$ cat config.mk
export PLATFORM = asap7
export DESIGN_NAME = reg_bus_master
export DESIGN_NICKNAME = d
export VERILOG_FILES = /design/src/rtl/reg_bus_master.sv
export SDC_FILE = /design/constraint.sdc
export NUM_CORES = 1
export LEC_CHECK = 0
export BUFFER_PORTS_ARGS = -buffer_cell BUFx2_ASAP7_75t_R
export CAP_MARGIN = 20
export CORE_ASPECT_RATIO = 1.25
export CORE_MARGIN = 1
export CORE_UTILIZATION = 50
export CORNER = TC
export CTS_BUF_LIST = BUFx4_ASAP7_75t_R BUFx8_ASAP7_75t_R
export CTS_CLUSTER_DIAMETER = 8
export DETAILED_ROUTE_END_ITERATION = 10
export PLACE_DENSITY = 0.73
export SYNTH_ARGS = -nofsm -noshare
export SYNTH_HDL_FRONTEND = slang
export SYNTH_SLANG_ARGS = --single-unit
$ cat constraint.sdc
# times in ps, capacitances in fF
create_clock -name clk -period 350 [get_ports clk]
set_clock_uncertainty 20 [all_clocks]
set_input_delay 70 -clock clk [delete_from_list [all_inputs] [get_ports clk]]
set_output_delay 70 -clock clk [all_outputs]
set_load 1 [all_outputs]
$ cat src/rtl/reg_bus_master.sv
// -----------------------------------------------------------------------------
// reg_bus_master
//   Initiator side of the register bus. Parses a host byte-command stream into
//   single register transactions and returns read data plus a status byte.
//
//   Command format: opcode byte, bit7 = write, bits[AW-1:0] = word address.
//     write: opcode + 4 data bytes, little-endian
//     read : opcode alone
//   Response: read -> data[7:0], [15:8], [23:16], [31:24], status
//             write -> status
//   Status 0x00 = responder answered, 0x01 = timed out (read data 0xFFFFFFFF).
//
// Ports:
//   clk, rst_n          clock, asynchronous active-low reset
//   rx_data/valid/ready command byte stream from host
//   tx_data/valid/ready response byte stream to host
//   avalid/awe/aaddr/adata  bus request (avalid is a single-cycle strobe)
//   bvalid/bdata        OR-combined responder strobe and read data
// -----------------------------------------------------------------------------
module reg_bus_master #(
    parameter int AW      = 7,
    parameter int TIMEOUT = 255
) (
    input  logic          clk,
    input  logic          rst_n,
    input  logic [7:0]    rx_data,
    input  logic          rx_valid,
    output logic          rx_ready,
    output logic [7:0]    tx_data,
    output logic          tx_valid,
    input  logic          tx_ready,
    output logic          avalid,
    output logic          awe,
    output logic [AW-1:0] aaddr,
    output logic [31:0]   adata,
    input  logic          bvalid,
    input  logic [31:0]   bdata
);

    localparam int             CW       = $clog2(TIMEOUT + 1);
    localparam logic [CW-1:0]  TMO_LAST = CW'(TIMEOUT - 1);
    localparam logic [CW-1:0]  TMO_ONE  = CW'(1);

    typedef enum logic [2:0] {
        S_IDLE  = 3'd0,
        S_WDATA = 3'd1,
        S_ISSUE = 3'd2,
        S_WAIT  = 3'd3,
        S_RESP  = 3'd4
    } state_t;

    state_t          state_q;
    logic            rx_ready_q;
    logic            tx_valid_q;
    logic [7:0]      tx_data_q;
    logic            avalid_q;
    logic            awe_q;
    logic [AW-1:0]   aaddr_q;
    logic [31:0]     adata_q;
    logic [1:0]      wbyte_q;   // index of next write data byte
    logic [CW-1:0]   tmo_q;     // cycles spent in WAIT
    logic [39:0]     resp_q;    // response bytes, next byte to send at [15:8]
    logic [2:0]      rbytes_q;  // bytes still to send after the current one

    logic            rx_fire_s;
    logic            tx_fire_s;
    logic            wait_done_s;
    logic [31:0]     rd_word_s;
    logic [7:0]      status_s;
    logic [39:0]     resp_word_s;

    assign rx_fire_s   = rx_valid && rx_ready_q;
    assign tx_fire_s   = tx_valid_q && tx_ready;
    // bvalid is checked first so an answer on the last WAIT cycle beats the timeout
    assign wait_done_s = bvalid || (tmo_q == TMO_LAST);

    // Response word assembled from the bus result of the current WAIT cycle
    always_comb begin
        rd_word_s   = 32'hFFFF_FFFF;
        status_s    = 8'h01;
        resp_word_s = 40'h00_0000_0000;
        if (bvalid) begin
            rd_word_s = bdata;
            status_s  = 8'h00;
        end else begin
            rd_word_s = 32'hFFFF_FFFF;
            status_s  = 8'h01;
        end
        if (awe_q) begin
            resp_word_s = {32'h0000_0000, status_s};
        end else begin
            resp_word_s = {status_s, rd_word_s};
        end
    end

    // Command parser, bus sequencer and response serializer
    always_ff @(posedge clk or negedge rst_n) begin
        if (!rst_n) begin
            state_q    <= S_IDLE;
            rx_ready_q <= 1'b0;
            tx_valid_q <= 1'b0;
            tx_data_q  <= 8'h00;
            avalid_q   <= 1'b0;
            awe_q      <= 1'b0;
            aaddr_q    <= {AW{1'b0}};
            adata_q    <= 32'h0000_0000;
            wbyte_q    <= 2'd0;
            tmo_q      <= {CW{1'b0}};
            resp_q     <= 40'h00_0000_0000;
            rbytes_q   <= 3'd0;
        end else begin
            case (state_q)
                S_IDLE: begin
                    rx_ready_q <= 1'b1;
                    if (rx_fire_s) begin
                        awe_q   <= rx_data[7];
                        aaddr_q <= rx_data[AW-1:0];
                        wbyte_q <= 2'd0;
                        if (rx_data[7]) begin
                            state_q <= S_WDATA;
                        end else begin
                            state_q    <= S_ISSUE;
                            rx_ready_q <= 1'b0;
                            avalid_q   <= 1'b1;
                        end
                    end
                end
                S_WDATA: begin
                    if (rx_fire_s) begin
                        adata_q[{wbyte_q, 3'b000} +: 8] <= rx_data;
                        wbyte_q <= wbyte_q + 2'd1;
                        if (wbyte_q == 2'd3) begin
                            state_q    <= S_ISSUE;
                            rx_ready_q <= 1'b0;
                            avalid_q   <= 1'b1;
                        end
                    end
                end
                S_ISSUE: begin
                    // avalid was raised on entry, so it lives exactly this cycle
                    avalid_q <= 1'b0;
                    tmo_q    <= {CW{1'b0}};
                    state_q  <= S_WAIT;
                end
                S_WAIT: begin
                    if (wait_done_s) begin
                        resp_q     <= resp_word_s;
                        tx_data_q  <= resp_word_s[7:0];
                        tx_valid_q <= 1'b1;
                        rbytes_q   <= awe_q ? 3'd0 : 3'd4;
                        state_q    <= S_RESP;
                    end else begin
                        tmo_q <= tmo_q + TMO_ONE;
                    end
                end
                S_RESP: begin
                    if (tx_fire_s) begin
                        if (rbytes_q == 3'd0) begin
                            tx_valid_q <= 1'b0;
                            rx_ready_q <= 1'b1;
                            state_q    <= S_IDLE;
                        end else begin
                            resp_q    <= resp_q >> 8;
                            tx_data_q <= resp_q[15:8];
                            rbytes_q  <= rbytes_q - 3'd1;
                        end
                    end
                end
                default: begin
                    state_q    <= S_IDLE;
                    rx_ready_q <= 1'b0;
                    tx_valid_q <= 1'b0;
                    avalid_q   <= 1'b0;
                end
            endcase
        end
    end

    assign rx_ready = rx_ready_q;
    assign tx_valid = tx_valid_q;
    assign tx_data  = tx_data_q;
    assign avalid   = avalid_q;
    assign awe      = awe_q;
    assign aaddr    = aaddr_q;
    assign adata    = adata_q;

endmodule

Yosys cells after proc, flatten, opt, wreduce, memory -nomap -nowiden
Cells that the tools add are included.
- output and inout bits: 51
- bits in registers: 107
- logic and storage cells: 102
- input bits: 45
- mux-type cells: 46
- reduce and logical (&&, ||, !) cells: 20
- shift operators: 2
- equality and inequality tests: 15
- add/sub/neg operators: 4
- bitwise operators: 3
- operator list (kind ; number):
    2-to-1 mux 40 bit ; 3
    case mux 40 bit (2 select lines) ; 1
    2-to-1 mux 33 bit ; 1
    bitwise mux 32 bit ; 1
    2-to-1 mux 32 bit ; 1
    2-to-1 mux 8 bit ; 4
    case mux 8 bit (2 select lines) ; 2
    variable shift 8 x 7 -> 32 bit (first input constant) ; 1
    indexed part select 8 x 7 -> 32 bit ; 1
    2-to-1 mux 3 bit ; 10
    != test 2 bit (second input constant) ; 9
    case mux 3 bit (5 select lines) ; 1
    2-to-1 mux 1 bit ; 14
    AND reduction 5 bit ; 2
    adder 8 x 1 -> 8 bit (second input constant) ; 1
    equality test 8 bit (second input constant) ; 1
    AND reduction 4 bit ; 2
    negation 5 -> 7 bit ; 1
    equality test 3 x 2 -> 1 bit (second input constant) ; 2
    zero test 3 bit ; 2
    2-to-1 mux 2 bit ; 3
    case mux 1 bit (3 select lines) ; 2
    case mux 3 bit (2 select lines) ; 1
    AND reduction 2 bit ; 3
    15 further kinds ; 21

Longest topological paths before layout
Gate-level depths: netlist of run 1.
- word-level depth: 4
- depth in mapped cells: 8
- gate-level depth less buffers: 5

Worst setup path before layout of run 1
No wires, ideal clock.
- path type: register -> register
- start: register state_q[1]
- end: register rbytes_q[0]
- arrival time: 277.5 ps
- setup slack: 23.9 ps
- cell stages (with the launch flop): 8
- clock period less this slack: 326.1 ps
- cell sequence: DFFASRHQNx1 > BUFx3 > OR2x2 > OR3x1 > AOI21x1 > NOR2x2 > BUFx6f > OAI21x1
- cells in the longest elaborated chain, start to end: 3
- elaborated cells between the ends (all ways): 8
- those cells by class: 5 x eq/ne; 1 x mux; 2 x reduce/logical
- RTL lines (element ; RTL line ; RTL):
    start: declaration ; 52 ; state_t state_q;
    start signal: assignment ; 99 ; state_q <= S_IDLE;
    start signal: assignment ; 120 ; state_q <= S_WDATA;
    start signal: assignment ; 122 ; state_q <= S_ISSUE;
    equality test 3 bit or equality test 3 x 2 -> 1 bit (tied branches) ; 112 ; case (state_q)
    != test 2 bit (no source line) or nonzero test 2 bit (tied branches) ; n/a ;
    AND reduction 4 bit (no source line) ; n/a ;
    end signal: assignment ; 150 ; rbytes_q <= awe_q ? 3'd0 : 3'd4;
    end signal: assignment ; 165 ; rbytes_q <= rbytes_q - 3'd1;
    end: declaration ; 63 ; logic [2:0] rbytes_q;
Several ways; a longest one is shown, not always the timed one.
A chain may end at the register's enable or synchronous reset.

Worst setup path in the final report of run 1
- start: register state_q[0]
- end: register rbytes_q[1]
Same word-level chain as after synthesis.

==> flow_summary_export.csv, run 1 <==
group,metric,value,unit
setup_path,worstSetupPathType,"reg2reg",
floorplan,start_util,51.4,%
route,drt_pass1_iterations,4,
outcome,status,"completed",
final_layout,area_growth,19.0,%
clock_network,cts.sinks,92,
pwr,seqPwrFrac,38.3,%
floorplan,core_area,142,sq um
final_layout,final_cells,796,
final_layout,diodes,0,
floorplan,rows,49,
final_layout,nets,738,
setup_path,crit_family,"simple AND/OR/NAND/NOR gates",
synth,async_flop_share,100,%
setup_path,max_stage_delay,72,ps
clock_network,cts_buffer_depth,2,
setup_path,r2r_cells,6,
pwr,p_sw,588,uW
final_layout,final_util,61.1,%
setup_path,crit_chain,"OR2x2 -> OR3x1 -> AOI21x1 -> BUFx6f -> OR3x1 -> AO32x1",
floorplan,dieArea,199,sq um
route,via_count,5145,
pwr,combPwrFrac,50.7,%
route,drt_wl_total,1410,um
sta,fin_crit,323,ps
pwr,p_int,975,uW
route,wl_m2,506,um
global_routing,grt-ovfl-total,0,
setup_path,worstPathRequired,377,ps
sta,fin_setup_tns,0,ps
global_routing,grt_pass1_wl,2290,um
synth,ys.warnings.count,1,
setup_path,path_common_cell,"OR3x1",
pwr,p_leak,58.2,nW
route,wl_m4,138,um
synth,ys.flop_type,"DFFASRHQNx1",
setup_path,worstPathArrival,350,ps
place,dp_hpwl,1020,um
sta,rsz0062_at_grt,"false",
setup_path,critical_path.max_fanout,43,
pwr,switching_share,37.6,%
pwr,power.density,18000,nW/um^2
clock_network,cts_root_buf,"BUFx4",
floorplan,ios,96,
hold_path,hold_end,"adata[5]$_DFFE_PN0P_",
pwr,clkPwrFrac,10.9,%
sta,final_hold_viol_count,0,
synth,synth_area,73.0,sq um
clock_network,clk_pin_slew,28,ps
sta,maxSlewViolCount,0,
setup_path,r2r_slack,27,ps
setup_path,cp_num_buf_inv,1,
sta,min_period_over_period,92.3,%
setup_path,r2r-start,"state_q[0]$_DFFE_PN0P_",
run,cap_violations,0,
place,placedCellCount,778,
route,vias_per_cell,6.46,
place,post_dp_cell_area,85.2,sq um
setup_path,worst_path_max_delay_cell,"DFFASRHQNx1",
global_routing,grt_start_max_net_pins,55,
sta,setup_viol_count_final,0,
pwr,power,1.56,mW
hold_path,min-delay-start,"rx_data[5]",
final_layout,layout-drive-gt1-share,35.4,%
pwr,max-vdd-ir-drop,0.00672,V
route,drc,0,
setup_path,worstSetupStartpointType,"flip-flop",
setup_path,reg2reg_to,"rbytes_q[1]$_DFFE_PN0P_",
synth,ys_ff_latch,92,
clock_network,cts_tree,"built",
final_layout,design_area,86.9,sq um
hold_path,hold_class,"in2reg",
hold_path,hold_depth,2,
synth,postSynthAreaPerCell,0.140,sq um
route,wl_per_cell,1.78,um
route,drtAntennaViolNets,0,
synth,yosysUniqueCellTypes,27,
sta,tightestPinTransition,112,ps
route,wl_m3,713,um
synth,ys_seq_area_share,47.8,%
sta,slew-limit-headroom,65.0,%
route,drtIter0Drc,118,
place,port_buffers,95,
clock_network,clock_latency,65,ps
floorplan,die_x,12.8,um
sta,fmax,3100,MHz
setup_path,endpoint_kind,"flip-flop",
global_routing,gr-usage-all-layers,8.74,%
synth,synthCells,520,
floorplan,die_h,15.5,um
clock_network,cts.htree.levels,3,
global_routing,grt_pass1_vias,4790,
place,routabilityCongestion,0.556,
clock_network,cts_buffers,9,
power by group through the flow:
stage               Combinational (mW)  Sequential [mW]  Clock [mW]
floorplan                        0.663            0.591           0
global placement                 0.784            0.607           0
detailed placement               0.795            0.608           0
CTS                              0.798            0.600       0.173
global route                     0.835            0.609       0.183
finish                           0.793            0.599       0.171
per-layer routing:
metal / global-route usage (%) / share of wire, % / up-vias
M7: 0 / 0 / -
M6: 0 / 0 / 0
M5: 3.08 / 4.0 / 0
M4: 3.03 / 9.8 / 51
M3: 17.6 / 50 / 268
M2: 19.2 / 36 / 2865
M1: - / - / 1961
cells in the mapped netlist, drive strengths merged, types with 13 or more instances:
cell | number | area, sq um
OR4 | 13 | 1.33
AOI21 | 27 | 3.15
DFFASRHQN | 92 | 34.9
NOR2 | 24 | 2.16
OAI21 | 14 | 1.63
BUF | 44 | 3.50
OA21 | 97 | 9.90
NAND2 | 59 | 5.16
AND3 | 16 | 1.40
AO21 | 28 | 2.45
INV | 61 | 2.67
OR3 | 13 | 1.14
cell type report:
cell class / instances / area [sq um]
Clock buffer: 10 / 1.09
Tap cell: 98 / 2.86
Clock inverter: 6 / 0.467
Fill cell: 804 / 55.3
Multi-Input combinational cell: 322 / 31.9
Inverter: 61 / 2.67
Timing Repair Buffer: 115 / 8.95
Sequential cell: 92 / 34.9
Tie cell: 92 / 4.02
cell usage in the layout, fill, tap and decap left out:
| master | count |
|---|---|
| AOI211x1 | 1 |
| AND3x1 | 16 |
| INVx4 | 2 |
| OR4x1 | 13 |
| AO22x1 | 2 |
| OR5x1 | 1 |
| OA211x2 | 2 |
| AND4x1 | 2 |
| INVx3 | 1 |
| AOI21x1 | 27 |
| OAI21x1 | 14 |
| BUFx6f | 3 |
| AO32x1 | 2 |
| OR3x1 | 13 |
| AO21x1 | 28 |
| NOR2x1 | 23 |
| BUFx4 | 9 |
| AOI22x1 | 1 |
| NOR2x2 | 1 |
| TIEHIx1 | 92 |
| BUFx10 | 1 |
| NAND2x1 | 59 |
| NOR3x1 | 4 |
| AND2x2 | 8 |
| OA21x2 | 97 |
| XOR2x2 | 3 |
| BUFx8 | 1 |
| INVx1 | 61 |
| DFFASRHQNx1 | 92 |
| BUFx2 | 96 |
| BUFx3 | 15 |
| INVx2 | 2 |
| INVx5 | 1 |
| OR2x2 | 5 |
state kept, by name, summed over array words and instances, names as in the netlist:
register / cells
adata: 32
rx_ready: 1
rbytes_q: 3
resp_q: 26
wbyte_q: 2
state_q: 3
tx_data: 7
tmo_q: 8
aaddr: 7
avalid: 1
tx_valid: 1
awe: 1
cells by family after synthesis:
logic type | Yosys count | share of synthesized area [%]
simple gates | 145 | 18.2
other cells | 1 | 0.0599
xor+xnor | 3 | 0.659
buf+inv | 105 | 8.44
compound gates | 174 | 24.9
flops | 92 | 47.8
worst max-delay path by stage:
stage,from,end,cells after the start
after floorplan,state_q[1]$_DFFE_PN0P_,rbytes_q[0]$_DFFE_PN0P_,7
after global placement,state_q[1]$_DFFE_PN0P_,adata[8]$_DFFE_PN0P_,7
after detailed placement,state_q[0]$_DFFE_PN0P_,rbytes_q[1]$_DFFE_PN0P_,6
after CTS,state_q[0]$_DFFE_PN0P_,rbytes_q[1]$_DFFE_PN0P_,6
after global routing,state_q[0]$_DFFE_PN0P_,rbytes_q[1]$_DFFE_PN0P_,6
final,state_q[0]$_DFFE_PN0P_,rbytes_q[1]$_DFFE_PN0P_,6
metrics by stage:
step | hold WS, ps | worst slack, ps
after floorplan | 28.8 | 23.9
after global placement | 35.9 | 41.9
after detailed placement | 36.6 | 33.7
after CTS | 8.88 | 30.9
after global routing | 6.19 | 16.0
final | 11.2 | 27.1
repair_timing:
item | 4_1_cts | 5_1_grt
endpoints found under the hold margin | 15 | 0
setup buffers | 0 | 0
resized for setup | 0 | 0
hold buffers | 2 | 0
(Power assumes the default switching activity.)
==> run 2, diff against run 1 <==
--- a/config.mk
+++ b/config.mk
@@ -15,6 +15,7 @@
 export CTS_CLUSTER_DIAMETER = 8
 export DETAILED_ROUTE_END_ITERATION = 10
 export PLACE_DENSITY = 0.73
+export REMOVE_ABC_BUFFERS = 1
 export SYNTH_ARGS = -nofsm -noshare
 export SYNTH_HDL_FRONTEND = slang
 export SYNTH_SLANG_ARGS = --single-unit
==> run 2 against run 1 <==
Effect of this change:
- critical path depth unchanged
- register-to-register slack worse by 17 ps
- non-clock buffer count shrank 1
- largest power group unchanged
- highest routed layer unchanged
==> flow_summary_export.csv, run 2 (synthesis results as in run 1) <==
group,metric,value,unit
floorplan,core_area,142,sq um
sta,fin_crit,340,ps
floorplan,die_x,12.8,um
hold_path,hold_class,"in2async",
sta,maxSlewViolCount,0,
clock_network,cts.htree.levels,3,
final_layout,layout_commonest_cell,"OA21x2",
final_layout,nFillCells,789,
floorplan,dieArea,199,sq um
pwr,clkPwrFrac,10.4,%
pwr,combPwrFrac,51.0,%
sta,slew-limit-headroom,64.0,%
floorplan,rows,49,
global_routing,gr-usage-all-layers,8.50,%
global_routing,grt_pass1_wl,2260,um
sta,final_hold_viol_count,0,
place,dp_hpwl,979,um
clock_network,cts_tree,"built",
route,vias_per_cell,6.40,
final_layout,diodes,0,
pwr,seqPwrFrac,38.6,%
sta,setup_viol_count_final,0,
pwr,p_leak,58.2,nW
setup_path,endpoint_kind,"flip-flop",
final_layout,most-common-layout-cells,"OA21x2 (97), BUFx2 (95), DFFASRHQNx1 (92), TIEHIx1 (92), INVx1 (61)",
route,drt_pass1_iterations,3,
global_routing,grt_start_max_net_pins,61,
final_layout,area_growth,18.7,%
pwr,switching_share,37.3,%
route,drtIter0Drc,138,
place,routabilityCongestion,0.534,
route,drtAntennaViolNets,0,
sta,rsz0062_at_grt,"false",
sta,timing.hold.ws,6.34,ps
place,post_dp_cell_area,85.2,sq um
clock_network,cts_buffers,9,
sta,tightestPinTransition,115,ps
route,drt_wl_total,1350,um
global_routing,grt_pass1_vias,4891,
clock_network,clk_pin_slew,26,ps
final_layout,layout-drive-gt1-share,35.2,%
sta,fmax,2940,MHz
pwr,p_int,972,uW
floorplan,ios,96,
floorplan,start_util,51.4,%
final_layout,final_util,61.0,%
setup_path,worstPathArrival,365,ps
outcome,status,"completed",
final_layout,nets,737,
run,cap_violations,0,
global_routing,grt-ovfl-total,0,
route,drc,0,
pwr,power.density,17900,nW/um^2
pwr,p_sw,578,uW
final_layout,design_area,86.7,sq um
route,via_count,5078,
setup_path,worstPathRequired,375,ps
place,port_buffers,95,
clock_network,cts_buffer_depth,2,
clock_network,clock_latency,64,ps
floorplan,die_h,15.5,um
clock_network,cts.sinks,92,
route,wl_per_cell,1.70,um
clock_network,cts_root_buf,"BUFx4",
setup_path,worstSetupPathType,"reg2reg",
setup_path,worstSetupStartpointType,"flip-flop",
setup_path,critical_path.max_fanout,36,
sta,min_period_over_period,97.1,%
final_layout,largest_reg_flops,32,
pwr,max-vdd-ir-drop,0.00776,V
## run 2: changes by cell type in the layout (fill, tap and decap cells not counted), sizes merged
cell  previous run  this run
INV             67        66
BUF            125       124
## run 2: area by class of cell
type | instances | area, sq um | area share, %
flip-flops and latches | 92 | 34.9 | 40.2
multi-input cells | 322 | 31.9 | 36.9
repair buffers | 114 | 8.88 | 10.2
tie cells | 92 | 4.02 | 4.64
well taps | 98 | 2.86 | 3.30
inverters | 61 | 2.67 | 3.08
clock buffers | 10 | 1.09 | 1.26
clock inverters | 5 | 0.335 | 0.387
## run 2: worst paths after layout
path	slack [ps]	from	cells after the start	endpoint
min in group clk	11	rx_data[3]	2	adata[3]$_DFFE_PN0P_
worst max register to register	10	state_q[0]$_DFFE_PN0P_	6	resp_q[29]$_DFFE_PN0P_
worst max-delay path	10	state_q[0]$_DFFE_PN0P_	6	resp_q[29]$_DFFE_PN0P_
worst min-delay path	6	rst_n	2	adata[10]$_DFFE_PN0P_
worst min register to register	36	resp_q[27]$_DFFE_PN0P_	1	resp_q[27]$_DFFE_PN0P_
max in group asynchronous	201	rst_n	3	tmo_q[7]$_DFFE_PN0P_
## run 2: stage by stage
step	setup TNS [ps]	power [mW]	instances	setup slack, ps
after floorplan	-7300	1.20	567	-205
after global placement	0	1.39	778	27.0
after detailed placement	0	1.40	778	21.1
after CTS	0	1.56	794	22.5
after global routing	0	1.62	794	9.62
final	0	1.55	794	10.0
## run 2: power by group through the flow
stage                     registers (mW)  clock network [mW]  logic [mW]
after CTS                          0.599               0.163       0.794
after global routing               0.608               0.173       0.835
after floorplan                    0.616                   0       0.589
after detailed placement           0.608                   0       0.791
final                              0.598               0.161       0.791
after global placement             0.605                   0       0.783
## run 2: critical path: stages, from the launching register on
cell,delay (ps)
DFFASRHQNx1,77
NAND2x1,43
NOR2x1,32
AO22x1,43
BUFx6f,32
OR4x1,49
OAI21x1,10
## run 2: timing repair
| action | in CTS | in global routing |
|---|---|---|
| resized for setup | 0 | 0 |
| endpoints found under the hold margin | 32 | 0 |
| setup buffers | 0 | 0 |
| hold buffers | 1 | 0 |
## run 2: metal layers
layer  routed length, um  vias to the layer above  GRT usage, %
M5                    50                        0          3.06
M3                   681                      296          17.2
M7                     0                        -             0
M1                     -                     1958             -
M6                     0                        0             0
M2                   471                     2769          18.9
M4                   142                       55          2.53
==> run 3, diff against run 2 <==
--- a/config.mk
+++ b/config.mk
@@ -11,7 +11,6 @@
 export CORE_MARGIN = 1
 export CORE_UTILIZATION = 50
 export CORNER = TC
-export CTS_BUF_LIST = BUFx4_ASAP7_75t_R BUFx8_ASAP7_75t_R
 export CTS_CLUSTER_DIAMETER = 8
 export DETAILED_ROUTE_END_ITERATION = 10
 export PLACE_DENSITY = 0.73
==> run 3 against run 2 <==
Effect of this change:
- global-route usage barely moved
- sequential cell count unchanged
- final cell count stayed put
- first-iteration DRC count rose by 4.3%
- core utilization is 0.21 points higher
- power rose by 1.4%
- count of clock-buffer cells in the layout grew 2
- maximum frequency up 1.3%
- combinational power barely moved
- clock power increased by 14%
==> flow_summary_export.csv, run 3 (synthesis results as in run 1) <==
group,metric,value,unit
outcome,status,"completed",
pwr,p_leak,58.7,nW
final_layout,largest_reg_flops,32,
clock_network,clock_latency,64,ps
setup_path,startpoint,"state_q[0]$_DFFE_PN0P_",
global_routing,grt_start_max_net_pins,61,
setup_path,critical_path.max_fanout,36,
final_layout,layout-drive-gt1-share,35.2,%
setup_path,worstPathArrival,361,ps
setup_path,worstSetupStartpointType,"flip-flop",
route,wl_per_cell,1.69,um
route,drtIter0Drc,144,
sta,setup_viol_count_final,0,
final_layout,diodes,0,
route,drt_pass1_iterations,3,
pwr,p_sw,578,uW
setup_path,worstPathRequired,376,ps
route,vias_per_cell,6.43,
global_routing,grt-ovfl-total,0,
sta,min_period_over_period,95.9,%
floorplan,die_x,12.8,um
pwr,seqPwrFrac,38.1,%
sta,fin_setup_tns,0,ps
final_layout,area_growth,19.1,%
clock_network,cts_buffers,9,
sta,timing.hold.ws,5.93,ps
pwr,max-vdd-ir-drop,0.00743,V
sta,fmax,2980,MHz
sta,final_hold_viol_count,0,
global_routing,grt_pass1_vias,4888,
pwr,combPwrFrac,50.3,%
pwr,clkPwrFrac,11.7,%
pwr,power.density,18100,nW/um^2
clock_network,cts_tree,"built",
route,drt_wl_total,1340,um
route,via_count,5108,
sta,tightestPinTransition,115,ps
final_layout,layout_commonest_cell,"OA21x2",
pwr,switching_share,36.8,%
pwr,p_int,994,uW
clock_network,cts.htree.levels,3,
route,drc,0,
clock_network,cts-resized-gates,0,
clock_network,clk_pin_slew,26,ps
place,post_dp_cell_area,85.2,sq um
clock_network,cts_root_buf,"BUFx4",
setup_path,r2r-start,"state_q[0]$_DFFE_PN0P_",
floorplan,dieArea,199,sq um
setup_path,worstSetupPathType,"reg2reg",
place,routabilityCongestion,0.534,
clock_network,cts_buffer_depth,2,
route,drtAntennaViolNets,0,
floorplan,start_util,51.4,%
run,cap_violations,0,
sta,rsz0062_at_grt,"false",
sta,setup_ws,14.2,ps
floorplan,core_area,142,sq um
place,placedCellCount,778,
floorplan,rows,49,
clock_network,cts.sinks,92,
sta,fin_crit,336,ps
final_layout,final_cells,794,
global_routing,gr-usage-all-layers,8.50,%
sta,slew-limit-headroom,64.0,%
final_layout,nets,737,
final_layout,most-common-layout-cells,"OA21x2 (97), BUFx2 (95), DFFASRHQNx1 (92), TIEHIx1 (92), INVx1 (61)",
place,preCtsSetupSlack,21.1,ps
global_routing,grt_pass1_wl,2260,um
floorplan,ios,96,
setup_path,endpoint_kind,"flip-flop",
hold_path,hold_class,"in2async",
sta,maxSlewViolCount,0,
floorplan,die_h,15.5,um
place,dp_hpwl,979,um
final_layout,design_area,87.0,sq um
place,port_buffers,95,
## run 3: per-stage QoR
step	utilization [%]	power, mW
after floorplan	-	1.20
after global placement	59.9	1.39
after detailed placement	59.9	1.40
after CTS	61.2	1.58
after global routing	61.2	1.64
final	61.2	1.57
## run 3: critical path, cell delays in order, from the launching register on
cell	delay [ps]
DFFASRHQNx1	77
NAND2x1	43
NOR2x1	32
AO22x1	43
BUFx6f	34
OR4x1	47
OAI21x1	10
## run 3: what timing repair did
action	in CTS	in global routing
setup buffers	0	0
endpoints found under the hold margin	32	0
hold buffers	1	0
## run 3: path summary, 6_finish.rpt
check / to / slack [ps] / cells after the start
setup / recovery: resp_q[25]$_DFFE_PN0P_ / 14 / 6
hold / removal: adata[10]$_DFFE_PN0P_ / 6 / 2
setup reg to reg: resp_q[25]$_DFFE_PN0P_ / 14 / 6
hold reg to reg: resp_q[29]$_DFFE_PN0P_ / 36 / 1
max in group asynchronous: tmo_q[7]$_DFFE_PN0P_ / 202 / 3
min in group clk: adata[3]$_DFFE_PN0P_ / 10 / 2
## run 3: area by class of cell
cell class	count	area, sq um
inverters	61	2.67
fillers	787	55.2
clock inverters	3	0.219
well taps	98	2.86
repair buffers	114	8.88
multi-input cells	322	31.9
clock buffers	12	1.50
flip-flops and latches	92	34.9
tie cells	92	4.02
## run 3: power groups by stage
stage | logic, mW | registers [mW] | clock network (mW)
after floorplan | 0.589 | 0.616 | 0
after global placement | 0.783 | 0.605 | 0
after detailed placement | 0.791 | 0.608 | 0
after CTS | 0.794 | 0.599 | 0.186
after global routing | 0.835 | 0.608 | 0.196
final | 0.790 | 0.599 | 0.183
## run 3: per-layer routing
| metal | GRT usage (%) | vias to the layer above | wire, um |
|---|---|---|---|
| M7 | 0 | - | 0 |
| M6 | 0 | 0 | 0 |
| M5 | 3.06 | 0 | 49 |
| M4 | 2.53 | 54 | 143 |
| M3 | 17.2 | 311 | 678 |
| M2 | 18.9 | 2785 | 470 |
| M1 | - | 1958 | - |
